File: config.mk
export PLATFORM = ihp-sg13g2
export DESIGN_NAME = bit_index_streamer
export DESIGN_NICKNAME = d
export VERILOG_FILES = /design/src/rtl/bit_util_pkg.sv /design/src/rtl/lowest_set_bit.sv /design/src/rtl/bit_index_streamer.sv
export SDC_FILE = /design/constraint.sdc
export NUM_CORES = 1
export LEC_CHECK = 0
export BUFFER_PORTS_ARGS = -buffer_cell sg13g2_buf_2
export CORE_MARGIN = 20
export CORE_UTILIZATION = 52
export DETAILED_ROUTE_END_ITERATION = 10
export PLACE_DENSITY = 0.82
export SLEW_MARGIN = 10
export SYNTH_ARGS = -nofsm -noshare
export SYNTH_HDL_FRONTEND = slang
export SYNTH_SLANG_ARGS = --single-unit
File: constraint.sdc
create_clock -name clk -period 2.1 [get_ports clk]
set_clock_uncertainty 0.2 [all_clocks]
set_input_delay 0.21 -clock clk [delete_from_list [all_inputs] [get_ports clk]]
set_output_delay 0.21 -clock clk [all_outputs]
set_load 0.02 [all_outputs]
File: src/rtl/bit_util_pkg.sv
// Shared bit-manipulation definitions used by the bit index streamer and popcount blocks.
package bit_util_pkg;

    localparam int DEFAULT_WIDTH = 32;

    typedef enum logic [0:0] {
        ST_IDLE = 1'b0,
        ST_BUSY = 1'b1
    } state_t;

    // Bits needed to address any bit of a w-bit word (at least one).
    function automatic int idx_width(input int w);
        return (w <= 1) ? 1 : $clog2(w);
    endfunction

endpackage

File: src/rtl/lowest_set_bit.sv
// Combinational priority encoder: index of the lowest set bit, plus an any-set flag.
module lowest_set_bit
    import bit_util_pkg::*;
#(
    parameter int WIDTH = DEFAULT_WIDTH,
    localparam int IDXW = idx_width(WIDTH)
) (
    input  logic [WIDTH-1:0] vec,
    output logic [IDXW-1:0]  idx,
    output logic             any
);

    // Scan from the top down so the lowest set bit overwrites everything above it.
    always_comb begin
        idx = {IDXW{1'b0}};
        any = |vec;
        for (int i = WIDTH - 1; i >= 0; i--) begin
            idx = vec[i] ? IDXW'(i) : idx;
        end
    end

endmodule

File: src/rtl/bit_index_streamer.sv
// Expands one word into a stream of set-bit indices, lowest first, with a 1-based ordinal per beat.
module bit_index_streamer
    import bit_util_pkg::*;
#(
    parameter int WIDTH = DEFAULT_WIDTH,
    localparam int IDXW = idx_width(WIDTH),
    localparam int CNTW = $clog2(WIDTH) + 1
) (
    input  logic             clk,
    input  logic             rst,
    input  logic [WIDTH-1:0] in_data,
    input  logic             in_valid,
    output logic             in_ready,
    output logic [IDXW-1:0]  out_idx,
    output logic [CNTW-1:0]  out_count,
    output logic             out_none,
    output logic             out_last,
    output logic             out_valid,
    input  logic             out_ready
);

    state_t            r_state;
    state_t            w_state_nxt;
    logic [WIDTH-1:0]  r_mask;
    logic              r_none;
    logic [CNTW-1:0]   r_ordinal;

    logic [WIDTH-1:0]  w_mask_dec;
    logic [WIDTH-1:0]  w_mask_clr;
    logic [IDXW-1:0]   w_low_idx;
    logic              w_any;
    logic              w_last;
    logic              w_accept;
    logic              w_fire;

    lowest_set_bit #(
        .WIDTH (WIDTH)
    ) u_lsb (
        .vec (r_mask),
        .idx (w_low_idx),
        .any (w_any)
    );

    // mask & (mask-1) is only meaningful while mask is non-zero; the none flag covers the empty word.
    assign w_mask_dec = r_mask - {{(WIDTH-1){1'b0}}, 1'b1};
    assign w_mask_clr = r_mask & w_mask_dec;
    assign w_last     = r_none || (w_mask_clr == {WIDTH{1'b0}});
    assign w_accept   = in_valid && in_ready;
    assign w_fire     = out_valid && out_ready;

    // Next-state and handshake/beat outputs; everything is zero outside BUSY.
    always_comb begin
        w_state_nxt = r_state;
        in_ready    = 1'b0;
        out_valid   = 1'b0;
        out_idx     = {IDXW{1'b0}};
        out_count   = {CNTW{1'b0}};
        out_none    = 1'b0;
        out_last    = 1'b0;
        case (r_state)
            ST_IDLE: begin
                in_ready = 1'b1;
                if (in_valid) begin
                    w_state_nxt = ST_BUSY;
                end else begin
                    w_state_nxt = ST_IDLE;
                end
            end
            ST_BUSY: begin
                out_valid = 1'b1;
                out_idx   = w_any ? w_low_idx : {IDXW{1'b0}};
                out_count = r_none ? {CNTW{1'b0}} : r_ordinal;
                out_none  = r_none;
                out_last  = w_last;
                if (out_ready && w_last) begin
                    w_state_nxt = ST_IDLE;
                end else begin
                    w_state_nxt = ST_BUSY;
                end
            end
            default: begin
                w_state_nxt = ST_IDLE;
            end
        endcase
    end

    // State register.
    always_ff @(posedge clk or posedge rst) begin
        if (rst) begin
            r_state <= ST_IDLE;
        end else begin
            r_state <= w_state_nxt;
        end
    end

    // Working mask, empty-word flag and running ordinal.
    always_ff @(posedge clk or posedge rst) begin
        if (rst) begin
            r_mask    <= {WIDTH{1'b0}};
            r_none    <= 1'b0;
            r_ordinal <= {CNTW{1'b0}};
        end else if (w_accept) begin
            r_mask    <= in_data;
            r_none    <= (in_data == {WIDTH{1'b0}});
            r_ordinal <= {{(CNTW-1){1'b0}}, 1'b1};
        end else if (w_fire) begin
            if (w_last) begin
                r_mask <= {WIDTH{1'b0}};
            end else begin
                r_mask    <= w_mask_clr;
                r_ordinal <= r_ordinal + {{(CNTW-1){1'b0}}, 1'b1};
            end
        end else begin
            r_mask    <= r_mask;
            r_none    <= r_none;
            r_ordinal <= r_ordinal;
        end
    end

endmodule

File: ihp-sg13g2_excerpts/config.mk
# Excerpt of ihp-sg13g2/config.mk
# A value set with ?= is a default, which the design's own settings replace.
export DONT_USE_CELLS += \
sg13g2_lgcp_1 \
sg13g2_sighold \
sg13g2_slgcp_1 \
sg13g2_dfrbp_2
export MIN_ROUTING_LAYER    ?= Metal2
export MAX_ROUTING_LAYER    ?= Metal5
File: ihp-sg13g2_excerpts/tech.lef
# Excerpt of ihp-sg13g2/lef/sg13g2_tech.lef
LAYER Metal2
  TYPE ROUTING ;
  DIRECTION VERTICAL ;
  PITCH 0.48 ;
  WIDTH 0.20 ;
END Metal2
LAYER Metal3
  TYPE ROUTING ;
  DIRECTION HORIZONTAL ;
  PITCH 0.42 ;
  WIDTH 0.20 ;
END Metal3
LAYER Metal4
  TYPE ROUTING ;
  DIRECTION VERTICAL ;
  PITCH 0.48 ;
  WIDTH 0.20 ;
END Metal4
LAYER Metal5
  TYPE ROUTING ;
  DIRECTION HORIZONTAL ;
  PITCH 0.42 ;
  WIDTH 0.20 ;
END Metal5
# Excerpt of ihp-sg13g2/lef/sg13g2_stdcell.lef
SITE CoreSite
  CLASS CORE ;
  SIZE 0.48 BY 3.78 ;
END CoreSite
File: ihp-sg13g2_excerpts/setRC.tcl
# Excerpt of ihp-sg13g2/setRC.tcl
# kohm/um and pF/um, for estimates until the routed wires are extracted.
set_layer_rc -layer Metal2 -resistance 2.53519E-03 -capacitance 1.69121E-04
set_layer_rc -layer Metal3 -resistance 1.54329E-03 -capacitance 1.82832E-04
set_layer_rc -layer Metal4 -resistance 6.31424E-04 -capacitance 1.66454E-04
set_layer_rc -layer Metal5 -resistance 6.84051E-04 -capacitance 8.57431E-05
set_wire_rc -signal -resistance 2.07259E-03 -capacitance 1.73072E-04
set_wire_rc -clock -resistance 2.48603E-03 -capacitance 1.44812E-04
File: ihp-sg13g2_excerpts/cells.lib
/* An excerpt, not the whole library; the values are those that the flow read. Cells: for some kinds
   of gate, the type with the most instances after synthesis of run 1. It also covers part of the
   worst setup path after layout of run 1. Some of that path's arcs have their delay table, in full.
   Other cells, attributes and tables are omitted. */
/* ihp-sg13g2/lib/sg13g2_stdcell_typ_1p20V_25C.lib */
library (sg13g2_stdcell_typ_1p20V_25C) {
  delay_model : table_lookup;
  capacitive_load_unit (1,pf);
  leakage_power_unit : "1pW";
  time_unit : "1ns";
  voltage_unit : "1V";
  input_threshold_pct_fall : 50;
  input_threshold_pct_rise : 50;
  nom_temperature : 25;
  nom_voltage : 1.2;
  output_threshold_pct_fall : 50;
  output_threshold_pct_rise : 50;
  slew_lower_threshold_pct_fall : 20;
  slew_lower_threshold_pct_rise : 20;
  slew_upper_threshold_pct_fall : 80;
  slew_upper_threshold_pct_rise : 80;
  operating_conditions (sg13g2_stdcell_typ_1p20V_25C) {
    process : 1;
    temperature : 25;
    voltage : 1.2;
  }
  lu_table_template (TIMING_DELAY_7x7ds1) {
    variable_1 : input_net_transition;
    variable_2 : total_output_net_capacitance;
  }
  cell (sg13g2_a22oi_1) {
    area : 10.8486;
    cell_leakage_power : 138.865;
    pin (Y) {
      direction : "output";
      function : "!((A1*A2)+(B1*B2))";
      max_capacitance : 0.3;
    }
    pin (A1) {
      direction : "input";
      capacitance : 0.00310361;
      rise_capacitance : 0.00308057;
      fall_capacitance : 0.00312665;
    }
    pin (A2) {
      direction : "input";
      capacitance : 0.00309569;
      rise_capacitance : 0.00314706;
      fall_capacitance : 0.00304433;
    }
    pin (B1) {
      direction : "input";
      capacitance : 0.00303787;
      rise_capacitance : 0.00317505;
      fall_capacitance : 0.0029007;
    }
    pin (B2) {
      direction : "input";
      capacitance : 0.00301539;
      rise_capacitance : 0.00307879;
      fall_capacitance : 0.002952;
    }
  }
  cell (sg13g2_and4_1) {
    area : 14.5152;
    pin (X) {
      direction : "output";
      function : "(A*B*C*D)";
      max_capacitance : 0.3;
      timing () {
        related_pin : "A";
        timing_sense : positive_unate;
        timing_type : combinational;
        cell_rise (TIMING_DELAY_7x7ds1) {
          index_1 ("0.0186, 0.0966, 0.174, 0.3294, 0.6408, 1.263, 2.5074");
          index_2 ("0.001, 0.0234, 0.039, 0.0648, 0.108, 0.18, 0.3");
          values ( \
            "0.113783, 0.19665, 0.242218, 0.314731, 0.434768, 0.634549, 0.966897", \
            "0.14386, 0.227413, 0.2729, 0.345443, 0.465448, 0.665044, 0.997441", \
            "0.168425, 0.252895, 0.298685, 0.371451, 0.491633, 0.691146, 1.02355", \
            "0.205512, 0.291996, 0.338017, 0.410977, 0.531537, 0.730977, 1.06367", \
            "0.258575, 0.351427, 0.397371, 0.469836, 0.589715, 0.788515, 1.12142", \
            "0.332953, 0.439785, 0.486001, 0.559043, 0.678693, 0.87797, 1.20978", \
            "0.438103, 0.566954, 0.618976, 0.693217, 0.813993, 1.01386, 1.3455" \
          );
        }
      }
    }
    pin (A) {
      direction : "input";
      capacitance : 0.00236977;
      rise_capacitance : 0.0023564;
      fall_capacitance : 0.00238314;
    }
    pin (B) {
      direction : "input";
      capacitance : 0.00249579;
      rise_capacitance : 0.00253026;
      fall_capacitance : 0.00246131;
    }
    pin (C) {
      direction : "input";
      capacitance : 0.00249119;
      rise_capacitance : 0.00253497;
      fall_capacitance : 0.00244741;
    }
    pin (D) {
      direction : "input";
      capacitance : 0.00249915;
      rise_capacitance : 0.00255237;
      fall_capacitance : 0.00244592;
    }
  }
  cell (sg13g2_dfrbpq_1) {
    area : 48.9888;
    cell_leakage_power : 510.516;
    pin (Q) {
      direction : "output";
      function : "IQ";
      max_capacitance : 0.3;
    }
    pin (CLK) {
      direction : "input";
      capacitance : 0.00276968;
      rise_capacitance : 0.00296935;
      fall_capacitance : 0.00253673;
    }
    pin (D) {
      direction : "input";
      capacitance : 0.00141962;
      rise_capacitance : 0.00140953;
      fall_capacitance : 0.00142972;
    }
    pin (RESET_B) {
      direction : "input";
      capacitance : 0.00508666;
      rise_capacitance : 0.00509659;
      fall_capacitance : 0.00507838;
    }
    ff (IQ,IQN) {
      clear : "RESET_B'";
      clocked_on : "CLK";
      next_state : "D";
    }
  }
  cell (sg13g2_nand4_1) {
    area : 10.8864;
    pin (Y) {
      direction : "output";
      function : "!(A*B*C*D)";
      max_capacitance : 0.3;
      timing () {
        related_pin : "C";
        timing_sense : negative_unate;
        timing_type : combinational;
        cell_fall (TIMING_DELAY_7x7ds1) {
          index_1 ("0.0186, 0.0966, 0.174, 0.3294, 0.6408, 1.263, 2.5074");
          index_2 ("0.001, 0.0234, 0.039, 0.0648, 0.108, 0.18, 0.3");
          values ( \
            "0.0791897, 0.257114, 0.379621, 0.581898, 0.920276, 1.48483, 2.42468", \
            "0.10484, 0.287102, 0.410026, 0.612881, 0.951772, 1.51633, 2.45636", \
            "0.122763, 0.31317, 0.436788, 0.639716, 0.978718, 1.5433, 2.48382", \
            "0.149237, 0.359991, 0.487556, 0.692292, 1.03187, 1.59691, 2.53813", \
            "0.184844, 0.43981, 0.57861, 0.793643, 1.13878, 1.70466, 2.64554", \
            "0.231357, 0.56474, 0.728882, 0.968928, 1.3381, 1.91894, 2.86522", \
            "0.305536, 0.750595, 0.96008, 1.24848, 1.67121, 2.30329, 3.28792" \
          );
        }
      }
    }
    pin (A) {
      direction : "input";
      capacitance : 0.00287103;
      rise_capacitance : 0.00290247;
      fall_capacitance : 0.00283958;
    }
    pin (B) {
      direction : "input";
      capacitance : 0.00301034;
      rise_capacitance : 0.00310698;
      fall_capacitance : 0.00291369;
    }
    pin (C) {
      direction : "input";
      capacitance : 0.00302907;
      rise_capacitance : 0.00313842;
      fall_capacitance : 0.00291972;
    }
    pin (D) {
      direction : "input";
      capacitance : 0.00299934;
      rise_capacitance : 0.00312127;
      fall_capacitance : 0.00287742;
    }
  }
  cell (sg13g2_nor2_1) {
    area : 7.2576;
    cell_leakage_power : 82.9235;
    pin (Y) {
      direction : "output";
      function : "!(A+B)";
      max_capacitance : 0.3;
    }
    pin (A) {
      direction : "input";
      capacitance : 0.00304068;
      rise_capacitance : 0.00301218;
      fall_capacitance : 0.00306918;
    }
    pin (B) {
      direction : "input";
      capacitance : 0.00291906;
      rise_capacitance : 0.00299277;
      fall_capacitance : 0.00284534;
    }
  }
  cell (sg13g2_o21ai_1) {
    area : 9.072;
    cell_leakage_power : 126.64;
    pin (Y) {
      direction : "output";
      function : "!((A1+A2)*B1)";
      max_capacitance : 0.3;
    }
    pin (A1) {
      direction : "input";
      capacitance : 0.00337155;
      rise_capacitance : 0.00346418;
      fall_capacitance : 0.00327892;
    }
    pin (A2) {
      direction : "input";
      capacitance : 0.0033406;
      rise_capacitance : 0.00352754;
      fall_capacitance : 0.00315366;
    }
    pin (B1) {
      direction : "input";
      capacitance : 0.00320963;
      rise_capacitance : 0.00329962;
      fall_capacitance : 0.00311964;
    }
  }
}
### The excerpt's cells in the synthesized netlist of run 1

Cells by type
* o21ai_1: number 51, area 462.7 um^2
* dfrbpq_1: number 40, area 1959.6 um^2
* nor2_1: number 37, area 268.5 um^2
* a22oi_1: number 33, area 358.0 um^2
* nand4_1: number 5, area 54.4 um^2
* and4_1: number 4, area 58.1 um^2
* other types (22): number 212, area 2010.4 um^2
* all cells: number 382, area 5171.6 um^2

### Worst setup path after layout of run 1, arc by arc

Loads are pin plus wire capacitance. Wire resistance can move a delay away from a plain table lookup.

* path type: reg-to-output
* launch clock arrival: 0.2250 ns

Arc by arc
* dfrbpq_2: arc CLK -> Q, edges rise -> fall, input wire delay 0.0000 ns, input slew 0.0403 ns, fanout 4, load 0.0190 pF, arc delay 0.2016 ns, output arrival 0.4266 ns
* nor4_2: arc A -> Y, edges fall -> rise, input wire delay 0.0004 ns, input slew 0.0418 ns, fanout 2, load 0.0159 pF, arc delay 0.2083 ns, output arrival 0.6353 ns
* nand4_1: arc C -> Y, edges rise -> fall, input wire delay 0.0003 ns, input slew 0.1879 ns, fanout 1, load 0.0062 pF, arc delay 0.1696 ns, output arrival 0.8052 ns
* buf_2: arc A -> X, edges fall -> fall, input wire delay 0.0001 ns, input slew 0.1207 ns, fanout 3, load 0.0168 pF, arc delay 0.1265 ns, output arrival 0.9318 ns
* or4_1: arc C -> X, edges fall -> fall, input wire delay 0.0004 ns, input slew 0.0404 ns, fanout 1, load 0.0070 pF, arc delay 0.1968 ns, output arrival 1.1289 ns
* a221oi_1: arc B1 -> Y, edges fall -> rise, input wire delay 0.0001 ns, input slew 0.0538 ns, fanout 1, load 0.0122 pF, arc delay 0.2086 ns, output arrival 1.3376 ns
* and4_1: arc A -> X, edges rise -> rise, input wire delay 0.0002 ns, input slew 0.2128 ns, fanout 2, load 0.0141 pF, arc delay 0.2271 ns, output arrival 1.5650 ns
* a21oi_2: arc A1 -> Y, edges rise -> fall, input wire delay 0.0003 ns, input slew 0.0826 ns, fanout 2, load 0.0098 pF, arc delay 0.0798 ns, output arrival 1.6451 ns
* nor2_2: arc B -> Y, edges fall -> rise, input wire delay 0.0001 ns, input slew 0.0580 ns, fanout 1, load 0.0112 pF, arc delay 0.0756 ns, output arrival 1.7208 ns
* buf_8: arc A -> X, edges rise -> rise, input wire delay 0.0002 ns, input slew 0.0713 ns, fanout 1, load 0.0252 pF, arc delay 0.0908 ns, output arrival 1.8118 ns

* arrival time: 1.8122 ns
* data required time: 1.6900 ns
* slack: -0.1222 ns

==> impl_results.md, run 1 <==
- TritonCTS Buffers: 9
- Power, Total: 4427 uW
- Ys Warns: 1
- Yosys cell types: 28
- WL Metal4: 1221 um
- GRT Metal4 Usage: 1.175%
- Global-route wire length before repair: 20640 um
- Post-DR wirelength/cell: 26.25 um
- Fin crit period: 2222 ps
- Nets: 546
- Setup crit end kind: primary output
- Hold crit path type: in2reg
- Worst-case clock buffer depth: 2
- Total core area: 9390 um2
- Largest net degree at the start of global routing: 9
- Clock Latency Late Sink: 230 ps
- Tapcells: 0
- R2R Path Start: r_mask[0]
- GRT overflow: 0
- Crit. path cell count: 9
- Final worst path period share: 105.8%
- Std-Cell Rows: 25
- Max stage delay on crit path: 230 ps
- Worst-margin pin slew: 280.8 ps
- Maxcap violations: 0
- Sequential area share after synthesis: 37.89%
- Outcome: complete, but fails checks
- Synthesized area: 5173 um2
- Initial drt markers: 294
- Pleak: 0.2149 uW
- Metal2 Wirelength: 6481 um
- Overall Global Routing Usage: 9.308%
- Routability cong.: 0.5160
- FF-to-FF path depth: 11
- Max-slew violations: 0
- ANT cells: 0
- CTS Root Cell: buf_4
- Most frequent cells in the layout: 60 x buf_1, 52 x buf_2, 51 x o21ai_1
- Max-fanout violation count: 0
- 1st-pass router iterations: 5
- PwrDens: 679.3 nW/um2
- Routed Wire Length: 13340 um
- Cell taking the most area after synthesis: dfrbpq_1
- Area Growth Syn to Fin: 25.99%
- Vias/cell: 6.738
- Drc violations: 0
- Setup TNS: -221.9 ps
- Antenna violations before repair: 0
- Share of layout cells above drive strength 1: 17.32%
- Max VDD drop: 0.007764 V
- Metal2 GRT Util: 23.50%
- Via count: 3423
- Failing checks: setup timing
- Syn Area/Cell: 13.54 um2
- Critical Path AT: 1810 ps
- Critical-path cell list: nor4_2 > nand4_1 > buf_2 > or4_1 > a221oi_1 > and4_1 > a21oi_2 > nor2_2 > buf_8
- Slowest-stage cell, CP: and4_1
- Post-Syn Nets: 418
- Final Hold Viols: 0
- Hpwl dp: 10240 um
- Top cell type's share of synthesized area: 37.89%
- Clock sink count: 40
- Critical path class: reg2out
- Metal3 routed WL: 5586 um
- Die width: 139.7 um
- Initial core utilization: 55.09%
- Fin cells: 508
- Final worst setup slack: -122.3 ps
- Capturing point of the worst reg2reg path: r_ordinal[1]
- IO Count: 51
- CP Launch Type: register
- CP delay by family, top: simple AND/OR/NAND/NOR gates
- Clock-pin slew on the worst setup and hold paths: 40 ps
- Flop-to-flop setup slack: -40 ps
- F_max: 450.0 MHz
- CP max FO: 4
- Dpl cells: 466
- RSZ-0062 raised after global routing: yes
- Yosys reg bits: 40
- # setup viols final: 6
- CTS tree: done
- Die area: 19530 um2
- Critical Path Start: r_mask[0]
- Bufs and invs on worst path: 2
- Post-route ant nets: 0
- Post-Syn Instances: 382
- Core Util, Final: 69.41%
- Worst slew margin: 88.80%
- Port buffer count: 50
- Die Height: 139.7 um
- Top Usage Layer GRT: Metal2
- Metal3 Track Usage GR: 13.92%
- Commonest non-fill, non-tap cell in the layout: buf_1
- Worst Path Required: 1690 ps
- Number of global-route vias before repair: 3251
- End of the critical path: out_last
- # H-tree levels: 3
- Largest cells by area after synthesis: dfrbpq_1 38%, o21ai_1 8.9%, a22oi_1 6.9%, nor2_1 5.2%, nor4_1 4.8%
power by group:
| group | internal (uW) | total, uW | switching, uW |
|---|---|---|---|
| Sequential | 1410 | 1580 | 174 |
| Clock | 157 | 333 | 175 |
| Combinational | 1050 | 2510 | 1460 |
| Total | 2620 | 4430 | 1810 |
per-stage QoR:
stage / hold slack [ps] / instance area, um2 / setup slack (ps)
global route: 3.160 / 6517 / -231.3
global placement: 124.4 / 5826 / 36.58
CTS: 1.159 / 6372 / -65.25
detailed placement: 130.7 / 5826 / 16.90
finish: 17.12 / 6517 / -122.3
floorplan: 101.6 / 5173 / 115.3
sequential cells by signal, summed over array words and instances, names as in the netlist:
register   cells
r_state        1
r_none         1
r_mask        32
r_ordinal      6
cells by family (layout without fill, tap and decap cells):
group                  after synthesis  after routing  synth area share, %
buffers and inverters               52            178                7.368
multiplexers                         2              2               0.7017
flip-flops                          40             40                37.89
AND/OR/NAND/NOR                    170            170                30.98
AO/OA/AOI/OAI                      118            118                23.06
synthesized netlist by cell type:
| cell | instances |
|---|---|
| nand4_1 | 5 |
| and3_1 | 1 |
| buf_8 | 2 |
| buf_4 | 3 |
| and2_1 | 12 |
| a21o_1 | 7 |
| or3_1 | 2 |
| buf_2 | 2 |
| nand2b_1 | 10 |
| a22oi_1 | 33 |
| nand3_1 | 12 |
| nor4_1 | 23 |
| o21ai_1 | 51 |
| nor2_1 | 37 |
| a221oi_1 | 7 |
| nor3_1 | 10 |
| nor2b_1 | 2 |
| dfrbpq_1 | 40 |
| or2_1 | 14 |
| and4_1 | 4 |
| a21oi_1 | 20 |
| nand2_1 | 26 |
| inv_1 | 30 |
| or4_1 | 7 |
| mux2_1 | 2 |
| nor4_2 | 4 |
| nand2_2 | 1 |
| buf_1 | 15 |
per-layer routing:
layer	share of wire [%]	vias up
Metal4	9.2	12
Metal2	49	1550
Metal1	-	1671
Metal5	0.35	-
Metal3	42	190
worst register-to-register path, delay by kind of cell (launching register included):
kind                   cells  stage delay (ps)
multiplexers               1              160
AO/OA/AOI/OAI              1              210
AND/OR/NAND/NOR            6              940
flip-flops                 1              200
buffers and inverters      3              340
worst min path at each step:
stage	cells after the start	startpoint	endpoint	slack, ps
2_1_floorplan	2	r_mask[30]	r_mask[30]	100
3_3_place_gp	2	r_mask[30]	r_mask[30]	120
3_5_place_dp	2	r_mask[30]	r_mask[30]	130
4_1_cts	3	in_data[16]	r_mask[16]	1
5_1_grt	3	in_data[27]	r_mask[27]	3
6_report	3	in_data[14]	r_mask[14]	20
cell type report:
type	instances	area [um2]
multi-input combinational	290	2876
sequential	40	1972
inverter	30	163.3
fill	486	2872
clock buffer	9	130.6
timing repair buffer	139	1375
timing repair:
item | 4_1_cts | 5_1_grt
pin swaps | 7 | 15
hold buffers | 20 | 2
setup buffers | 7 | 5
hold endpoints to repair | 20 | 2
gates resized for setup | 9 | 17
setup endpoints to repair | 5 | 29
Power figures use the tool's default switching activity.
==> run 2, diff against run 1 <==
--- a/constraint.sdc
+++ b/constraint.sdc
@@ -4,2 +4,2 @@
 set_output_delay 0.21 -clock clk [all_outputs]
-set_load 0.02 [all_outputs]
+set_load 0.005 [all_outputs]
==> impl_results.md, run 2 (synthesis gave the netlist of run 1 again) <==
- Outcome: complete, but fails checks (unchanged)
- Failing checks: hold timing, setup timing (was setup timing)
- Global-route wire length before repair: 20820 um (was 20640 um)
- Vias/cell: 6.802 (was 6.738)
- Share of total power in sequential cells: 36.4% (was 35.7%)
- FF-to-FF path depth: 11 (unchanged)
- CTS tree: done (unchanged)
- Hold crit path type: in2reg (unchanged)
- Via count: 3469 (was 3423)
- Worst hold slack: -4.068 ps (was 17.12 ps)
- P_int: 2608 uW (was 2618 uW)
- IO Count: 51 (unchanged)
- Post-route ant nets: 0 (unchanged)
- Std-Cell Rows: 25 (unchanged)
- R2R Path Start: r_mask[11] (was r_mask[0])
- Flop-to-flop setup slack: -10 ps (was -40 ps)
- Critical path class: reg2out (unchanged)
- Clock sink count: 40 (unchanged)
- Commonest non-fill, non-tap cell in the layout: buf_1 (unchanged)
- Post-DR wirelength/cell: 26.47 um (was 26.25 um)
- Max reg flops: 32 (unchanged)
- Worst-margin pin slew: 408.0 ps (was 280.8 ps)
- F_max: 471.1 MHz (was 450.0 MHz)
- Routed Wire Length: 13500 um (was 13340 um)
- CP max FO: 3 (was 4)
- CP Launch Type: register (unchanged)
- Setup crit end kind: primary output (unchanged)
- Post-route cell area: 6485 um2 (was 6517 um2)
- CTS Root Cell: buf_4 (unchanged)
- PwrDens: 670.1 nW/um2 (was 679.3 nW/um2)
- Number of global-route vias before repair: 3280 (was 3251)
- Initial drt markers: 280 (was 294)
- Die area: 19530 um2 (unchanged)
- Critical Path Start: r_mask[11] (was r_mask[0])
- Final Hold Viols: 1 (was 0)
- NetSw: 1737 uW (was 1809 uW)
- Min-delay src: in_data[28] (was in_data[14])
- Max-fanout violation count: 0 (unchanged)
- 1st-pass router iterations: 5 (unchanged)
- Share of layout cells above drive strength 1: 16.47% (was 17.32%)
- Switch share: 39.97% (was 40.86%)
- Overall Global Routing Usage: 9.365% (was 9.308%)
- Drc violations: 0 (unchanged)
- Area Growth Syn to Fin: 25.36% (was 25.99%)
- Final worst setup slack: -22.74 ps (was -122.3 ps)
- Worst Path Required: 1690 ps (about the same)
- Routability cong.: 0.5279 (was 0.5160)
- # setup viols final: 2 (was 6)
- Die Height: 139.7 um (unchanged)
- Hpwl dp: 10180 um (was 10240 um)
- Critical Path AT: 1710 ps (was 1810 ps)
- Final worst path period share: 101.1% (was 105.8%)
- Tapcells: 0 (unchanged)
- Antenna violations before repair: 0 (unchanged)
- Combinational share of power: 56.0% (was 56.8%)
- Clock-pin slew on the worst setup and hold paths: 40 ps (about the same)
- Die width: 139.7 um (unchanged)
- Pleak: 0.2170 uW (was 0.2149 uW)
- Nets: 548 (was 546)
- Port buffer count: 50 (unchanged)
- GRT overflow: 0 (unchanged)
- Clock power frac: 7.6% (was 7.5%)
- Largest net degree at the start of global routing: 9 (unchanged)
- Fin crit period: 2123 ps (was 2222 ps)
- Maxcap violations: 0 (unchanged)
- Dpl cell area: 5844 um2 (was 5826 um2)
- Total core area: 9390 um2 (unchanged)
- Clock Latency Late Sink: 230 ps (about the same)
- Largest registers: r_mask (32), r_ordinal (6) (unchanged)
- RSZ-0062 raised after global routing: yes (unchanged)
- # H-tree levels: 3 (unchanged)
- Largest Register: r_mask (unchanged)
- Capturing point of the worst reg2reg path: r_ordinal[1] (unchanged)
- ANT cells: 0 (unchanged)
- TritonCTS Buffers: 9 (unchanged)
- Initial core utilization: 55.09% (unchanged)
- Max-slew violations: 0 (unchanged)
- Worst slew margin: 83.73% (was 88.80%)
- End of the critical path: out_last (unchanged)
- Most frequent cells in the layout: 65 x buf_1, 55 x buf_2, 51 x o21ai_1 (was 60 x buf_1, 52 x buf_2, 51 x o21ai_1)
- Max VDD drop: 0.008942 V (was 0.007764 V)
- Worst-case clock buffer depth: 2 (unchanged)
[run 2: worst min-delay path by stage]
stage	end	slack (ps)	cells past startpoint
3_5_place_dp	r_mask[30]	140	2
2_1_floorplan	r_mask[30]	100	2
4_1_cts	r_mask[7]	1	3
3_3_place_gp	r_mask[30]	120	2
6_report	r_mask[28]	-4	3
5_1_grt	r_mask[7]	4	3
[run 2: through the flow]
stage          total power [uW]  utilization, %  TNS (ps)  cells  setup WS (ps)
2_1_floorplan              2986               -         0    382          120.3
3_3_place_gp               3684           62.24         0    465          76.83
3_5_place_dp               3739           62.24         0    465          13.28
4_1_cts                    4226           68.35    -8.969    505         -8.969
5_1_grt                    4596           69.06    -523.7    510         -113.2
6_report                   4345           69.06    -30.70    510         -22.74
[run 2: timing repair]
item | CTS | global route
resized for setup | 9 | 6
hold buffers | 18 | 1
setup buffers | 13 | 5
setup endpoints to repair | 5 | 28
pin swaps | 10 | 11
hold endpoints to repair | 17 | 1
[run 2: power by group through the flow]
stage | combinational (uW) | sequential, uW | clock, uW
2_1_floorplan | 1430 | 1560 | 0
3_3_place_gp | 2110 | 1580 | 0
3_5_place_dp | 2150 | 1590 | 0
4_1_cts | 2310 | 1580 | 335
5_1_grt | 2640 | 1600 | 360
6_report | 2430 | 1580 | 332
[run 2: layout make-up]
type / count / area, um2
timing repair buffer: 141 / 1328
sequential: 40 / 1963
inverter: 30 / 163.3
multi-input combinational: 290 / 2899
clock buffer: 9 / 130.6
fill: 483 / 2905
[run 2: routing by layer]
metal	vias to the layer above	track usage (%)	wire length [um]
Metal1	1681	-	-
Metal2	1594	23.98	6665
Metal3	192	14.07	5725
Metal4	2	0.7672	1106
Metal5	-	0	1
[run 2: critical path, cell delays in order, from the launching register on]
cell and delay, ps:
dfrbpq_2 190, nor4_2 230, nand4_1 170, buf_2 130
or4_1 190, a221oi_1 130, and4_1 210, a21oi_2 90
nor2_2 50, buf_2 80
==> run 3, diff against run 2 <==
- CORE_UTILIZATION: 52 -> 58
- PLACE_DENSITY: 0.82 -> 0.86
- clock period: 2.1 -> 2.2 ns (I/O delays scaled with it)
==> impl_results.md, run 3 (synthesis gave the netlist of run 1 again) <==
- Port buffer count: 50 (unchanged)
- Drc violations: 0 (unchanged)
- Die area: 18070 um2 (was 19530 um2)
- Total core area: 8535 um2 (was 9390 um2)
- RSZ-0062 raised after global routing: yes (unchanged)
- CTS tree: done (unchanged)
- Clock-pin slew on the worst setup and hold paths: 50 ps (was 40 ps)
- Max-fanout violation count: 0 (unchanged)
- Initial core utilization: 60.61% (was 55.09%)
- CP max FO: 4 (was 3)
- Fin crit period: 2253 ps
- Critical path class: reg2out (unchanged)
- Std-Cell Rows: 24 (was 25)
- Commonest non-fill, non-tap cell in the layout: buf_1 (unchanged)
- IO Count: 51 (unchanged)
- Register area: 1974 um2 (was 1963 um2)
- Largest Register: r_mask (unchanged)
- Clock Latency Late Sink: 240 ps (was 230 ps)
- ANT cells: 0 (unchanged)
- Max-slew violations: 0 (unchanged)
- F_max: 443.8 MHz
- 1st-pass router iterations: 5 (unchanged)
- GRT overflow: 0 (unchanged)
- Final worst path period share: 102.4%
- Via count: 3600 (was 3469)
- Max stage delay on crit path: 220 ps (was 230 ps)
- Share of layout cells above drive strength 1: 17.22% (was 16.47%)
- Outcome: complete, but fails checks (unchanged)
- Hpwl dp: 10470 um (was 10180 um)
- Initial drt markers: 354 (was 280)
- Core Util, Final: 75.70% (was 69.06%)
- Routability cong.: 0.5052 (was 0.5279)
- Critical-path cell list: nor4_2 > nand4_1 > buf_2 > buf_1 > or4_1 > a221oi_1 > and4_1 > a21oi_2 > nor2_2 > buf_2 (was nor4_2 > nand4_1 > buf_2 > or4_1 > a221oi_1 > and4_1 > a21oi_2 > nor2_2 > buf_2)
- Routed Wire Length: 14140 um (was 13500 um)
- Setup crit end kind: primary output (unchanged)
- Post-DR wirelength/cell: 27.67 um (was 26.47 um)
- Final Hold Viols: 0 (was 1)
- CP Launch Type: register (unchanged)
- TritonCTS Buffers: 9 (unchanged)
- Antenna violations before repair: 0 (unchanged)
- Clock sink count: 40 (unchanged)
- PwrDens: 648.2 nW/um2 (was 670.1 nW/um2)
- Number of global-route vias before repair: 3240 (was 3280)
- Tapcells: 0 (unchanged)
- Worst Path Required: 1780 ps (was 1690 ps)
- Die Height: 134.4 um (was 139.7 um)
- Worst-margin pin slew: 327.6 ps (was 408.0 ps)
- Worst hold slack: 7.732 ps (was -4.068 ps)
- Overall Global Routing Usage: 10.50% (was 9.365%)
- Area Growth Syn to Fin: 24.90% (was 25.36%)
- Dpl cells: 459 (was 465)
- Max VDD drop: 0.007392 V (was 0.008942 V)
- Maxcap violations: 0 (unchanged)
- Nets: 549 (was 548)
- Most frequent cells in the layout: 67 x buf_1, 56 x buf_2, 51 x o21ai_1 (was 65 x buf_1, 55 x buf_2, 51 x o21ai_1)
- # H-tree levels: 3 (unchanged)
- Final worst setup slack: -53.15 ps (was -22.74 ps)
- Multi-input gate area: 2883 um2 (was 2899 um2)
- Worst-case clock buffer depth: 2 (unchanged)
- Filler cells: 390 (was 483)
- Power, Total: 4188 uW (was 4345 uW)
- Largest net degree at the start of global routing: 9 (unchanged)
- Pleak: 0.1712 uW (was 0.2170 uW)
- Max reg flops: 32 (unchanged)
- Global-route wire length before repair: 21010 um (was 20820 um)
- Vias/cell: 7.045 (was 6.802)
- Hold crit path type: in2reg (unchanged)
- # setup viols final: 1 (was 2)
- CTS Root Cell: buf_4 (unchanged)
- Worst slew margin: 86.94% (was 83.73%)
- Failing checks: setup timing (was hold timing, setup timing)
- Largest registers: r_mask (32), r_ordinal (6) (unchanged)
- Fin cells: 511 (was 510)
- Critical Path AT: 1830 ps (was 1710 ps)
- Slowest-stage cell, CP: dfrbpq_1 (was nor4_2)
- Most used cell along the critical path: buf_2 (unchanged)
- Post-Place Setup Slack: -31.27 ps (was 13.28 ps)
- Die width: 134.4 um (was 139.7 um)
- Post-route ant nets: 0 (unchanged)
run 3: cell count changes in the layout (fill, tap and decap cells not counted), moves of 2 or more:
cell and change:
dfrbpq_1 -6, dlygate4sd3_1 -2, buf_1 +2, dfrbpq_2 +6
run 3: critical path, delay by kind of cell, from the launching register on:
family	cells	cell delay (ps)
compound gates	2	240
buf+inv	3	280
flops	1	220
simple gates	5	880
run 3: power breakdown:
part	switching, uW	internal [uW]	total [uW]
combinational	1360	991	2350
sequential	177	1350	1520
clock	167	150	317
total	1700	2490	4190
run 3: stage by stage:
step                setup TNS (ps)  instance area (um2)
finish                      -53.15                 6461
detailed placement          -49.99                 5784
global route                -312.8                 6461
CTS                              0                 6213
global placement                 0                 5784
floorplan                        0                 5173
run 3: metal layers:
metal   track usage [%]  up-vias  wire length [um]
Metal3            14.21      276              5494
Metal5                0        -                13
Metal4           0.9559        2              1523
Metal1                -     1682                 -
Metal2            28.86     1640              7108
run 3: what timing repair did:
| item | 4_1_cts | 5_1_grt |
|---|---|---|
| resized for setup | 4 | 15 |
| pin swaps | 6 | 12 |
| hold buffers | 13 | 4 |
| setup endpoints to repair | 3 | 24 |
| hold endpoints to repair | 13 | 4 |
| setup buffers | 9 | 17 |
run 3: worst paths after layout:
check	from	endpoint	slack, ps	depth (start not counted)
max in group asynchronous	rst	r_state	1110	4
min in group asynchronous	rst	r_mask[22]	130	2
worst min register to register	r_mask[1]	r_mask[1]	140	2
worst min-delay path	in_data[30]	r_mask[30]	8	3
worst max-delay path	r_mask[7]	out_last	-50	10
worst max register to register	r_mask[7]	r_mask[7]	10	12
run 3: cell type report:
class | count | area share (%)
Clock buffer | 9 | 2.022
Inverter | 30 | 2.527
Multi-Input combinational cell | 290 | 44.62
Sequential cell | 40 | 30.55
Timing Repair Buffer | 142 | 20.28
